--- config.mk ---
export PLATFORM = asap7
export DESIGN_NAME = uart_hex_line_formatter
export DESIGN_NICKNAME = d
export VERILOG_FILES = /design/src/rtl/uart_hex_line_formatter_pkg.sv /design/src/rtl/hex_nibble_ascii.sv /design/src/rtl/uart_hex_line_formatter.sv
export SDC_FILE = /design/constraint.sdc
export NUM_CORES = 1
export LEC_CHECK = 0
export ABC_AREA = 1
export BUFFER_PORTS_ARGS = -buffer_cell BUFx2_ASAP7_75t_R
export CAP_MARGIN = 20
export CORE_MARGIN = 2
export CORE_UTILIZATION = 39
export CORNER = BC
export CTS_CLUSTER_SIZE = 10
export DETAILED_ROUTE_END_ITERATION = 10
export REMOVE_ABC_BUFFERS = 1
export SLEW_MARGIN = 20
export SYNTH_ARGS = -nofsm -noshare
export SYNTH_HDL_FRONTEND = slang
export SYNTH_SLANG_ARGS = --single-unit
--- constraint.sdc ---
# times in ps, capacitances in fF
create_clock -name clk -period 160 [get_ports clk]
set_input_delay 24 -clock clk [delete_from_list [all_inputs] [get_ports clk]]
set_output_delay 24 -clock clk [all_outputs]
set_load 2 [all_outputs]
--- src/rtl/uart_hex_line_formatter_pkg.sv ---
// Shared constants, FSM state type and line-length helper for the hex line formatter.
package uart_fmt_pkg;

  localparam logic [7:0] COLON   = 8'h3A;
  localparam logic [7:0] CR      = 8'h0D;
  localparam logic [7:0] LF      = 8'h0A;
  localparam logic [7:0] ZERO    = 8'h30;
  localparam logic [7:0] UPPER_A = 8'h41;

  typedef enum logic [2:0] {
    IDLE,
    EMIT,
    WAIT_HI,
    WAIT_LO,
    DONE
  } fmt_state_t;

  // Number of characters in one printed line, terminator included.
  function automatic int line_len(input int data_width, input int addr_en, input int crlf);
    return ((addr_en != 0) ? 3 : 0) + data_width / 4 + ((crlf != 0) ? 2 : 1);
  endfunction

endpackage

--- src/rtl/hex_nibble_ascii.sv ---
// Combinational conversion of one 4-bit value to its uppercase ASCII hex digit.
module hex_nibble_ascii
  import uart_fmt_pkg::*;
(
  input  logic [3:0] nibble,
  output logic [7:0] ascii
);

  always_comb begin
    if (nibble < 4'd10) ascii = ZERO + {4'h0, nibble};
    else                ascii = UPPER_A + {4'h0, nibble} - 8'd10;
  end

endmodule

--- src/rtl/uart_hex_line_formatter.sv ---
// Latches one register word/address and prints it as an "AA:DDDD\r\n" ASCII line,
// one byte per transmitter handshake (strobe, wait for busy rise, wait for busy fall).
module uart_hex_line_formatter
  import uart_fmt_pkg::*;
#(
  parameter int DATA_WIDTH   = 16,
  parameter int ADDR_EN      = 1,
  parameter int CRLF         = 1,
  parameter int BUSY_TIMEOUT = 4
) (
  input  logic                  clk,
  input  logic                  i_reset,
  input  logic [DATA_WIDTH-1:0] i_data,
  input  logic [4:0]            i_addr,
  input  logic                  i_dv,
  output logic                  o_ready,
  output logic [7:0]            o_uart_data,
  output logic                  o_uart_dv,
  input  logic                  i_uart_busy,
  output logic                  o_busy,
  output logic                  o_overflow
);

  localparam int L          = line_len(DATA_WIDTH, ADDR_EN, CRLF);
  localparam int NDIG       = DATA_WIDTH / 4;
  localparam int ADDR_CHARS = (ADDR_EN != 0) ? 3 : 0;
  localparam int IDX_W      = $clog2(L) + 1;
  localparam int TMO_W      = $clog2(BUSY_TIMEOUT) + 1;

  fmt_state_t            state_reg, state_next;
  logic [IDX_W-1:0]      idx_reg, idx_next;
  logic [TMO_W-1:0]      tmo_reg, tmo_next;
  logic [DATA_WIDTH-1:0] data_reg;
  logic [7:0]            addr_reg;
  logic [7:0]            uart_data_reg;
  logic                  overflow_reg;
  logic                  accept;
  logic [7:0]            char_sel;
  logic [7:0]            addr_hi_ascii, addr_lo_ascii;
  logic [7:0]            data_ascii [NDIG];

  assign accept = i_dv && (state_reg == IDLE);

  hex_nibble_ascii u_addr_hi (.nibble(addr_reg[7:4]), .ascii(addr_hi_ascii));
  hex_nibble_ascii u_addr_lo (.nibble(addr_reg[3:0]), .ascii(addr_lo_ascii));

  // Digit 0 is the most significant nibble so the line reads naturally.
  genvar gi;
  generate
    for (gi = 0; gi < NDIG; gi++) begin : g_digit
      hex_nibble_ascii u_nib (
        .nibble(data_reg[DATA_WIDTH-1-4*gi -: 4]),
        .ascii (data_ascii[gi])
      );
    end
  endgenerate

  always_comb begin
    char_sel = LF;
    if (ADDR_EN != 0) begin
      if      (idx_reg == IDX_W'(0)) char_sel = addr_hi_ascii;
      else if (idx_reg == IDX_W'(1)) char_sel = addr_lo_ascii;
      else if (idx_reg == IDX_W'(2)) char_sel = COLON;
    end
    for (int k = 0; k < NDIG; k++) begin
      if (idx_reg == IDX_W'(ADDR_CHARS + k)) char_sel = data_ascii[k];
    end
    if (CRLF != 0 && idx_reg == IDX_W'(ADDR_CHARS + NDIG)) char_sel = CR;
  end

  always_ff @(posedge clk) begin
    if (i_reset) begin
      state_reg     <= IDLE;
      idx_reg       <= '0;
      tmo_reg       <= '0;
      data_reg      <= '0;
      addr_reg      <= '0;
      uart_data_reg <= 8'h00;
      overflow_reg  <= 1'b0;
    end else begin
      state_reg <= state_next;
      idx_reg   <= idx_next;
      tmo_reg   <= tmo_next;
      if (accept) begin
        data_reg <= i_data;
        addr_reg <= {3'b000, i_addr};
      end
      if (i_dv && !accept) overflow_reg <= 1'b1;
      // Keep the last strobed byte on the output between strobes.
      if (state_reg == EMIT) uart_data_reg <= char_sel;
    end
  end

  always_comb begin
    state_next = state_reg;
    idx_next   = idx_reg;
    tmo_next   = tmo_reg;
    case (state_reg)
      IDLE: begin
        if (accept) begin
          state_next = EMIT;
          idx_next   = '0;
        end
      end
      EMIT: begin
        state_next = WAIT_HI;
        tmo_next   = '0;
      end
      WAIT_HI: begin
        // A transmitter that never raises busy must not stall the line forever.
        if (i_uart_busy || tmo_reg == TMO_W'(BUSY_TIMEOUT - 1)) state_next = WAIT_LO;
        else tmo_next = tmo_reg + TMO_W'(1);
      end
      WAIT_LO: begin
        if (!i_uart_busy) begin
          if (idx_reg < IDX_W'(L - 1)) begin
            state_next = EMIT;
            idx_next   = idx_reg + IDX_W'(1);
          end else begin
            state_next = DONE;
          end
        end
      end
      DONE: begin
        state_next = IDLE;
        idx_next   = '0;
      end
      default: state_next = IDLE;
    endcase
  end

  always_comb begin
    o_ready     = (state_reg == IDLE);
    o_busy      = (state_reg != IDLE);
    o_uart_dv   = (state_reg == EMIT);
    o_uart_data = (state_reg == EMIT) ? char_sel : uart_data_reg;
    o_overflow  = overflow_reg;
  end

endmodule

==> impl_metrics.env, run 1 <==
export IMPL_tns_ps=-1311
export IMPL_die_w_um=13.7
export IMPL_syn_instance_count=298
export IMPL_power_mw=1.76
export IMPL_root_buffer="BUFx2"
export IMPL_avgSynthCellArea_um2=0.123
export IMPL_layoutNonFillerInstCount=520
export IMPL_chipHeight_um=13.7
export IMPL_cts_tree="done"
export IMPL_setup_viol=50
export IMPL_worstSetupStartpointType="register"
export IMPL_slowest_delay_ps=47
export IMPL_detail_route_antenna_nets=0
export IMPL_die_area_um2=187
export IMPL_post_route_period_util_pct=151
export IMPL_fill_cells=507
export IMPL_p_leak_nw=39.3
export IMPL_period_needed_ps=241
export IMPL_relSlewSlack_pct=87.2
export IMPL_hold_class="in2reg"
export IMPL_slowest_stage="DFFHQNx1"
export IMPL_power_switching_share_pct=35.2
export IMPL_vdd_ir_drop_max_uv=9630
export IMPL_viasPerCell=5.56
export IMPL_combinationalPowerShare_pct=54.9
export IMPL_worstReg2RegStart="state_reg[0]$_SDFFE_PP0P_"
export IMPL_grt_ovfl_total=0
export IMPL_dr_first_iter_drc_count=30
export IMPL_finalHoldViolCount=0
export IMPL_grt_pass1_wl_mm=1.25
export IMPL_worstMarginPinSlew_ps=40.9
export IMPL_post_dp_hpwl_um=599
export IMPL_rsz0062_at_grt="yes"
export IMPL_final_common_cell="BUFx3"
export IMPL_violations="setup timing"
export IMPL_netSwitchingPower_mw=0.618
export IMPL_start_util_pct=40.2
export IMPL_yosysSeqAreaShare_pct=32.7
export IMPL_numCtsBuffers=5
export IMPL_powerDensity_nw_per_um2=33100
export IMPL_clock_sinks=41
export IMPL_ys_warn_count=1
export IMPL_clock_path_buffers=2
export IMPL_p_int_mw=1.14
export IMPL_via_count=2891
export IMPL_crit_arrival_ps=218
export IMPL_drive_gt1_share_pct=55.3
export IMPL_fin_ws_ps=-81.5
export IMPL_p_seq_share_pct=30.1
export IMPL_num_rows=35
export IMPL_wirelength_um=752
export IMPL_place_gp_congestion=0.556
export IMPL_cp_startpoint="idx_reg[3]$_SDFFE_PP0P_"
export IMPL_finalClockSkew_ps=3.69
export IMPL_max_freq_ghz=4.14
export IMPL_nets=474
export IMPL_clk_latency_ps=41
export IMPL_synth_seq_cells=41
export IMPL_pin_count=37
export IMPL_critPathTopFamily="simple AND/OR/NAND/NOR gates"
export IMPL_cts_max_level=2
export IMPL_post_place_ws_ps=-35.1
export IMPL_grt_pass1_vias=2714
export IMPL_required_ps=136
export IMPL_grt_use_total_pct=4.91
export IMPL_drc=0
export IMPL_final_cell_mix="BUFx3 (89), BUFx2 (52), DFFHQNx1 (41)"
export IMPL_cp_max_fo=6
export IMPL_core_area_um2=90.8
export IMPL_netlist_area_um2=36.6
export IMPL_place_inst=480
export IMPL_path_buf_inv=1
export IMPL_status="finished with violations"
export IMPL_finalMaxSlewViolations=0
export IMPL_insertedDiodeCount=0
export IMPL_maxCapViolations=0
export IMPL_area_growth_pct=45.6
export IMPL_clkPwrFrac_pct=15.1
export IMPL_fin_util_pct=58.6
export IMPL_critical_path_class="reg2out"
export IMPL_crit_path_end_kind="primary output"
export IMPL_path_clk_slew_ps=28
export IMPL_dr_pass1_iters=3
export IMPL_hold_start="i_reset"
export IMPL_wire_per_inst_um=1.45
export IMPL_yosysUniqueCellTypes=29
export IMPL_portBuffers=36
export IMPL_path_cells="NAND2x2 -> NOR2x2 -> NAND2x2 -> NOR2x1 -> NAND2x1 -> AOI21x1 -> OAI21x1 -> NAND2x1 -> BUFx3"
export IMPL_grt_max_degree=32
export IMPL_largest_reg_flops=16
## per-stage QoR
step	hold WS [ps]	cell area (um2)
floorplan	18.7	35.7
global placement	40.8	48.3
detailed placement	41.3	48.3
CTS	0.00898	51.0
global route	8.39	53.2
finish	8.67	53.2
## layout make-up
type,instances,area [um2],area share [%]
Clock buffer,8,0.904,1.70
Inverter,43,2.19,4.11
Multi-Input combinational cell,204,22.2,41.7
Sequential cell,41,12.0,22.5
Tap cell,70,2.04,3.84
Timing Repair Buffer,154,13.9,26.1
## logic make-up (layout without fill, tap and decap cells)
family	Yosys count	in the layout	synth area share, %
AND/OR/NAND/NOR	117	117	31.9
AO/OA/AOI/OAI	79	79	23.9
buffers and inverters	53	205	8.02
XOR/XNOR	8	8	3.51
flip-flops	41	41	32.7
## power by group through the flow
stage          clock network (mW)  registers (mW)  logic [mW]
2_1_floorplan                   0           0.572       0.518
3_3_place_gp                    0           0.545       0.852
3_5_place_dp                    0           0.546       0.856
4_1_cts                     0.270           0.529       0.942
5_1_grt                     0.280           0.533        1.01
6_report                    0.265           0.529       0.965
## path summary, 6_finish.rpt
check / to / slack [ps] / depth (start not counted)
hold / removal: state_reg[0]$_SDFFE_PP0P_ / 9 / 3
hold reg to reg: tmo_reg[2]$_SDFFE_PP0P_ / 43 / 2
setup / recovery: o_uart_data[3] / -81 / 9
setup reg to reg: idx_reg[3]$_SDFFE_PP0P_ / -25 / 9
## cells in the mapped netlist (all sizes together)
master	number	area, um2
AOI22	1	0.146
NOR3	2	0.321
NAND2	55	5.34
DFFHQN	41	12.0
AO21	17	1.49
AOI21	15	1.75
OR2	1	0.0875
OA21	7	0.714
OA211	21	2.45
BUF	10	0.875
AND2	11	0.962
AO22	2	0.262
NAND3	4	0.642
INV	43	2.06
AND3	17	1.52
XNOR2	3	0.481
AOI211	1	0.175
NOR2	26	2.68
XOR2	5	0.802
AND4	1	0.102
OAI21	15	1.75
## what timing repair did
action | 4_1_cts | 5_1_grt
setup buffers | 4 | 7
cloned | 2 | 0
hold buffers | 0 | 21
gates resized for setup | 40 | 7
pin swaps | 25 | 20
setup endpoints to repair | 49 | 50
hold endpoints to repair | 0 | 21
## worst min-delay path, cell delays in order
cell and delay [ps]:
BUFx2 11, BUFx3 18, AOI21x1 8
## per-layer routing
layer  GRT usage (%)  part of all wire (%)  wire length (um)  vias to the layer above
M1                 -                     -                 -                     1271
M2              11.5                    45               342                     1510
M3              9.25                    47               352                       90
M4              1.85                   5.1                38                       20
M5              1.26                   2.5                19                        0
M6                 0                     0                 0                        0
M7                 0                     0                 0                        -
(Power assumes the default switching activity.)
==> inputs of run 2 (changes only) <==
--- a/config.mk
+++ b/config.mk
@@ -13,7 +13,9 @@
 export CORNER = BC
 export CTS_CLUSTER_SIZE = 10
 export DETAILED_ROUTE_END_ITERATION = 10
+export RECOVER_POWER = 50
 export REMOVE_ABC_BUFFERS = 1
+export SKIP_LAST_GASP = 1
 export SLEW_MARGIN = 20
 export SYNTH_ARGS = -nofsm -noshare
 export SYNTH_HDL_FRONTEND = slang
==> impl_metrics.env, run 2 (synthesis results as in run 1) <==
export IMPL_worstReg2RegStart="idx_reg[3]$_SDFFE_PP0P_"
export IMPL_period_needed_ps=242
export IMPL_wire_per_inst_um=1.44
export IMPL_layoutNonFillerInstCount=518
export IMPL_wl_m3_um=345
export IMPL_cts_tree="done"
export IMPL_die_area_um2=187
export IMPL_violations="setup timing"
export IMPL_maxCapViolations=0
export IMPL_grt_pass1_vias=2719
export IMPL_path_buf_inv=1
export IMPL_post_route_period_util_pct=151
export IMPL_clock_path_buffers=2
export IMPL_worstMarginPinSlew_ps=42.5
export IMPL_crit_path_end_kind="primary output"
export IMPL_clk_latency_ps=41
export IMPL_cp_num_cells=9
export IMPL_place_gp_congestion=0.556
export IMPL_slowest_stage="DFFHQNx1"
export IMPL_path_cells="NAND2x2 -> NOR2x2 -> NAND2x2 -> NOR2x1 -> NAND2x1 -> AOI21x1 -> OAI21x1 -> NAND2x1 -> BUFx2"
export IMPL_r2r_cells=9
export IMPL_drc=0
export IMPL_placed_area_um2=48.3
export IMPL_area_growth_pct=44.3
export IMPL_nets=472
export IMPL_r2r_slack_ps=-25
export IMPL_powerDensity_nw_per_um2=33200
export IMPL_largest_reg_flops=16
export IMPL_pin_count=37
export IMPL_final_common_cell="BUFx3"
export IMPL_whs_ps=8.70
export IMPL_wl_m4_um=37
export IMPL_portBuffers=36
export IMPL_cp_max_fo=6
export IMPL_insertedDiodeCount=0
export IMPL_finalHoldViolCount=0
export IMPL_grt_max_degree=32
export IMPL_critical_path_class="reg2out"
export IMPL_finalClockSkew_ps=3.63
export IMPL_grt_use_total_pct=4.88
export IMPL_drive_gt1_share_pct=54.9
export IMPL_clock_sinks=41
export IMPL_grt_use_m3_pct=9.08
export IMPL_fin_ws_ps=-82.0
export IMPL_status="finished with violations"
export IMPL_crit_end="o_uart_data[3]"
export IMPL_post_dp_hpwl_um=599
export IMPL_final_cell_mix="BUFx3 (87), BUFx2 (54), NAND2x1 (41), DFFHQNx1 (41), INVx1 (30)"
export IMPL_dr_first_iter_drc_count=27
export IMPL_wirelength_um=745
export IMPL_num_rows=35
export IMPL_numCtsBuffers=5
export IMPL_die_w_um=13.7
export IMPL_m2_length_um=342
export IMPL_chipHeight_um=13.7
export IMPL_fill_cells=509
export IMPL_grtUsagem2_pct=11.5
export IMPL_busiest_layer="M2"
export IMPL_cts_max_level=2
export IMPL_worstSetupStartpointType="register"
export IMPL_grt_pass1_wl_mm=1.25
export IMPL_finalMaxSlewViolations=0
export IMPL_place_inst=480
export IMPL_required_ps=136
export IMPL_max_freq_ghz=4.13
export IMPL_start_util_pct=40.2
export IMPL_grt_ovfl_total=0
export IMPL_detail_route_antenna_nets=0
export IMPL_dr_pass1_iters=3
export IMPL_slowest_delay_ps=47
export IMPL_multi_input_area_um2=22.1
export IMPL_root_buffer="BUFx2"
export IMPL_seq_area_um2=12.0
export IMPL_hold_class="in2reg"
export IMPL_path_clk_slew_ps=28
export IMPL_relSlewSlack_pct=86.7
export IMPL_m4_usage_pct=1.85
export IMPL_worst_r2r_endpoint="uart_data_reg[1]$_SDFF_PP0_"
export IMPL_hold_start="i_reset"
export IMPL_critPathTopFamily="simple AND/OR/NAND/NOR gates"
export IMPL_core_area_um2=90.8
export IMPL_finalInstanceArea_um2=52.7
export IMPL_via_count=2875
export IMPL_viasPerCell=5.55
export IMPL_cp_startpoint="idx_reg[3]$_SDFFE_PP0P_"
export IMPL_rsz0062_at_grt="yes"
export IMPL_p_leak_nw=38.5
export IMPL_vdd_ir_drop_max_uv=9610
export IMPL_setup_viol=50
export IMPL_crit_arrival_ps=218
[run 2: worst min path at each step]
stage                                       end  slack [ps]  cells after the start
floorplan             state_reg[0]$_SDFFE_PP0P_          19                      1
global placement    uart_data_reg[7]$_SDFF_PP0_          41                      2
detailed placement  uart_data_reg[7]$_SDFF_PP0_          41                      2
CTS                    data_reg[1]$_SDFFE_PP0P_       0.009                      2
global route        uart_data_reg[1]$_SDFF_PP0_           8                      3
finish                state_reg[0]$_SDFFE_PP0P_           9                      3
[run 2: final cells by class]
cell class | count | share of cell area, %
Clock buffer | 8 | 1.71
Inverter | 43 | 4.15
Multi-Input combinational cell | 204 | 41.9
Sequential cell | 41 | 22.7
Tap cell | 70 | 3.87
Timing Repair Buffer | 152 | 25.7
[run 2: metal layers]
layer  part of all wire [%]  up-vias
M3                       46       86
M7                        0        -
M4                      5.0       20
M5                      2.7        0
M6                        0        0
M2                       46     1502
M1                        -     1267
[run 2: report_power, final]
part	internal (mW)	total, mW	switching, mW
Clock	0.135	0.265	0.130
Sequential	0.486	0.529	0.0425
Combinational	0.514	0.956	0.442
[run 2: repair_timing]
item | CTS | global route
gates cloned | 2 | 0
endpoints found under the setup margin | 49 | 50
hold endpoints to repair | 0 | 21
pin swaps | 25 | 14
setup buffers | 4 | 4
hold buffers | 0 | 21
resized for setup | 30 | 10
[run 2: tightest hold or removal path: stages]
cell,delay (ps)
BUFx2,11
BUFx3,18
AOI21x1,8
[run 2: per-stage QoR]
step	power (mW)	utilization, %	TNS (ps)	setup slack [ps]
5_1_grt	1.82	58.1	-1670	-93.5
2_1_floorplan	1.09	-	-1058	-32.7
4_1_cts	1.73	55.8	-1352	-82.5
3_5_place_dp	1.40	53.2	-621	-35.1
6_report	1.75	58.1	-1313	-82.0
3_3_place_gp	1.40	53.2	-547	-33.7
==> inputs of run 3 (changes only) <==
--- a/config.mk
+++ b/config.mk
@@ -11,6 +11,7 @@
 export CORE_MARGIN = 2
 export CORE_UTILIZATION = 39
 export CORNER = BC
+export CTS_BUF_LIST = BUFx4_ASAP7_75t_R
 export CTS_CLUSTER_SIZE = 10
 export DETAILED_ROUTE_END_ITERATION = 10
 export RECOVER_POWER = 50
==> impl_metrics.env, run 3 (synthesis results as in run 1) <==
export IMPL_root_buffer="BUFx4"
export IMPL_rsz0062_at_grt="yes"
export IMPL_post_place_ws_ps=-35.1
export IMPL_start_util_pct=40.2
export IMPL_layoutNonFillerInstCount=518
export IMPL_core_area_um2=90.8
export IMPL_detail_route_antenna_nets=0
export IMPL_path_clk_slew_ps=19
export IMPL_fill_cells=504
export IMPL_period_needed_ps=242
export IMPL_grt_ovfl_total=0
export IMPL_via_count=2888
export IMPL_final_cell_mix="BUFx3 (87), BUFx2 (48), NAND2x1 (42)"
export IMPL_p_leak_nw=38.2
export IMPL_wire_per_inst_um=1.43
export IMPL_whs_ps=6.91
export IMPL_place_inst=480
export IMPL_r2r_cells=9
export IMPL_place_gp_congestion=0.556
export IMPL_drc=0
export IMPL_grt_use_total_pct=4.96
export IMPL_power_mw=1.71
export IMPL_wl_m4_um=41
export IMPL_clock_path_buffers=2
export IMPL_viasPerCell=5.58
export IMPL_hold_class="in2reg"
export IMPL_pin_count=37
export IMPL_die_w_um=13.7
export IMPL_drive_gt1_share_pct=54.5
export IMPL_nets=472
export IMPL_maxCapViolations=0
export IMPL_wl_m3_um=338
export IMPL_portBuffers=36
export IMPL_largest_reg_flops=16
export IMPL_die_area_um2=187
export IMPL_hold_depth=3
export IMPL_relSlewSlack_pct=87.3
export IMPL_vdd_ir_drop_max_uv=10100
export IMPL_crit_path_end_kind="primary output"
export IMPL_max_freq_ghz=4.14
export IMPL_fin_ws_ps=-81.8
export IMPL_grt_pass1_vias=2810
export IMPL_finalClockSkew_ps=2.63
export IMPL_cts_tree="done"
export IMPL_cp_max_fo=3
export IMPL_insertedDiodeCount=0
export IMPL_m2_length_um=340
export IMPL_clock_sinks=41
export IMPL_post_route_period_util_pct=151
export IMPL_finalMaxSlewViolations=0
export IMPL_grt_pass1_wl_mm=1.27
export IMPL_required_ps=136
export IMPL_post_dp_hpwl_um=599
export IMPL_violations="setup timing"
export IMPL_worstMarginPinSlew_ps=40.8
export IMPL_crit_arrival_ps=218
export IMPL_area_growth_pct=43.6
export IMPL_finalHoldViolCount=0
export IMPL_num_rows=35
export IMPL_chipHeight_um=13.7
export IMPL_tns_ps=-1260
export IMPL_wirelength_um=741
export IMPL_numCtsBuffers=5
export IMPL_dr_first_iter_drc_count=37
export IMPL_clk_latency_ps=43
export IMPL_status="finished with violations"
export IMPL_powerDensity_nw_per_um2=32500
export IMPL_worstSetupStartpointType="register"
export IMPL_final_common_cell="BUFx3"
export IMPL_grt_max_degree=32
export IMPL_cts_max_level=2
export IMPL_critical_path_class="reg2out"
export IMPL_dr_pass1_iters=2
export IMPL_setup_viol=50
==> run 3: cell count changes in the layout (fill, tap and decap cells not counted), moves of 2 or more <==
cell	previous run	this run
INVx2	9	11
BUFx12	2	0
BUFx4	0	6
BUFx2	54	48
==> run 3: area by class of cell <==
cell class / instances / area [um2] / area share [%]
inverters: 43 / 2.19 / 4.17
well taps: 70 / 2.04 / 3.89
clock buffers: 6 / 0.612 / 1.17
clock inverters: 2 / 0.117 / 0.222
multi-input cells: 204 / 22.0 / 41.9
repair buffers: 152 / 13.6 / 25.8
flip-flops and latches: 41 / 12.0 / 22.8
==> run 3: path summary, 6_finish.rpt <==
path	start	endpoint	slack [ps]
setup / recovery	idx_reg[3]$_SDFFE_PP0P_	o_uart_data[3]	-82
hold / removal	i_reset	state_reg[0]$_SDFFE_PP0P_	7
setup reg to reg	idx_reg[3]$_SDFFE_PP0P_	uart_data_reg[3]$_SDFF_PP0_	-23
hold reg to reg	uart_data_reg[7]$_SDFF_PP0_	uart_data_reg[7]$_SDFF_PP0_	41
==> run 3: timing repair <==
action,in CTS,in global routing
cloned,2,0
hold endpoints to repair,18,3
hold buffers,18,3
setup buffers,4,4
setup endpoints to repair,45,49
pin swaps,24,16
resized for setup,31,9
==> run 3: stage by stage <==
stage                     util, %  area, um2
after global placement       53.2       48.3
after detailed placement     53.2       48.3
after CTS                    57.1       51.8
after floorplan                 -       35.7
final                        57.8       52.5
after global routing         57.8       52.5
==> run 3: critical path, cell delays in order (launching register included) <==
cell and delay, ps:
DFFHQNx1 45, NAND2x2 20, NOR2x2 18, NAND2x2 17
BUFx3 17, OAI21x1 8, AOI21x1 12, OAI21x1 11
NAND2x1 9, BUFx2 16
==> run 3: power breakdown <==
group          leakage (nW)  switching [mW]  internal, mW
Clock                 0.522           0.130        0.0939
Sequential             6.66          0.0424         0.487
Combinational          31.0           0.440         0.513
==> run 3: metal layers <==
layer	vias up	part of all wire, %	global-route usage (%)
M7	-	0	0
M6	0	0	0
M5	0	2.7	1.50
M4	20	5.5	1.40
M3	105	46	9.41
M2	1496	46	11.8
M1	1267	-	-
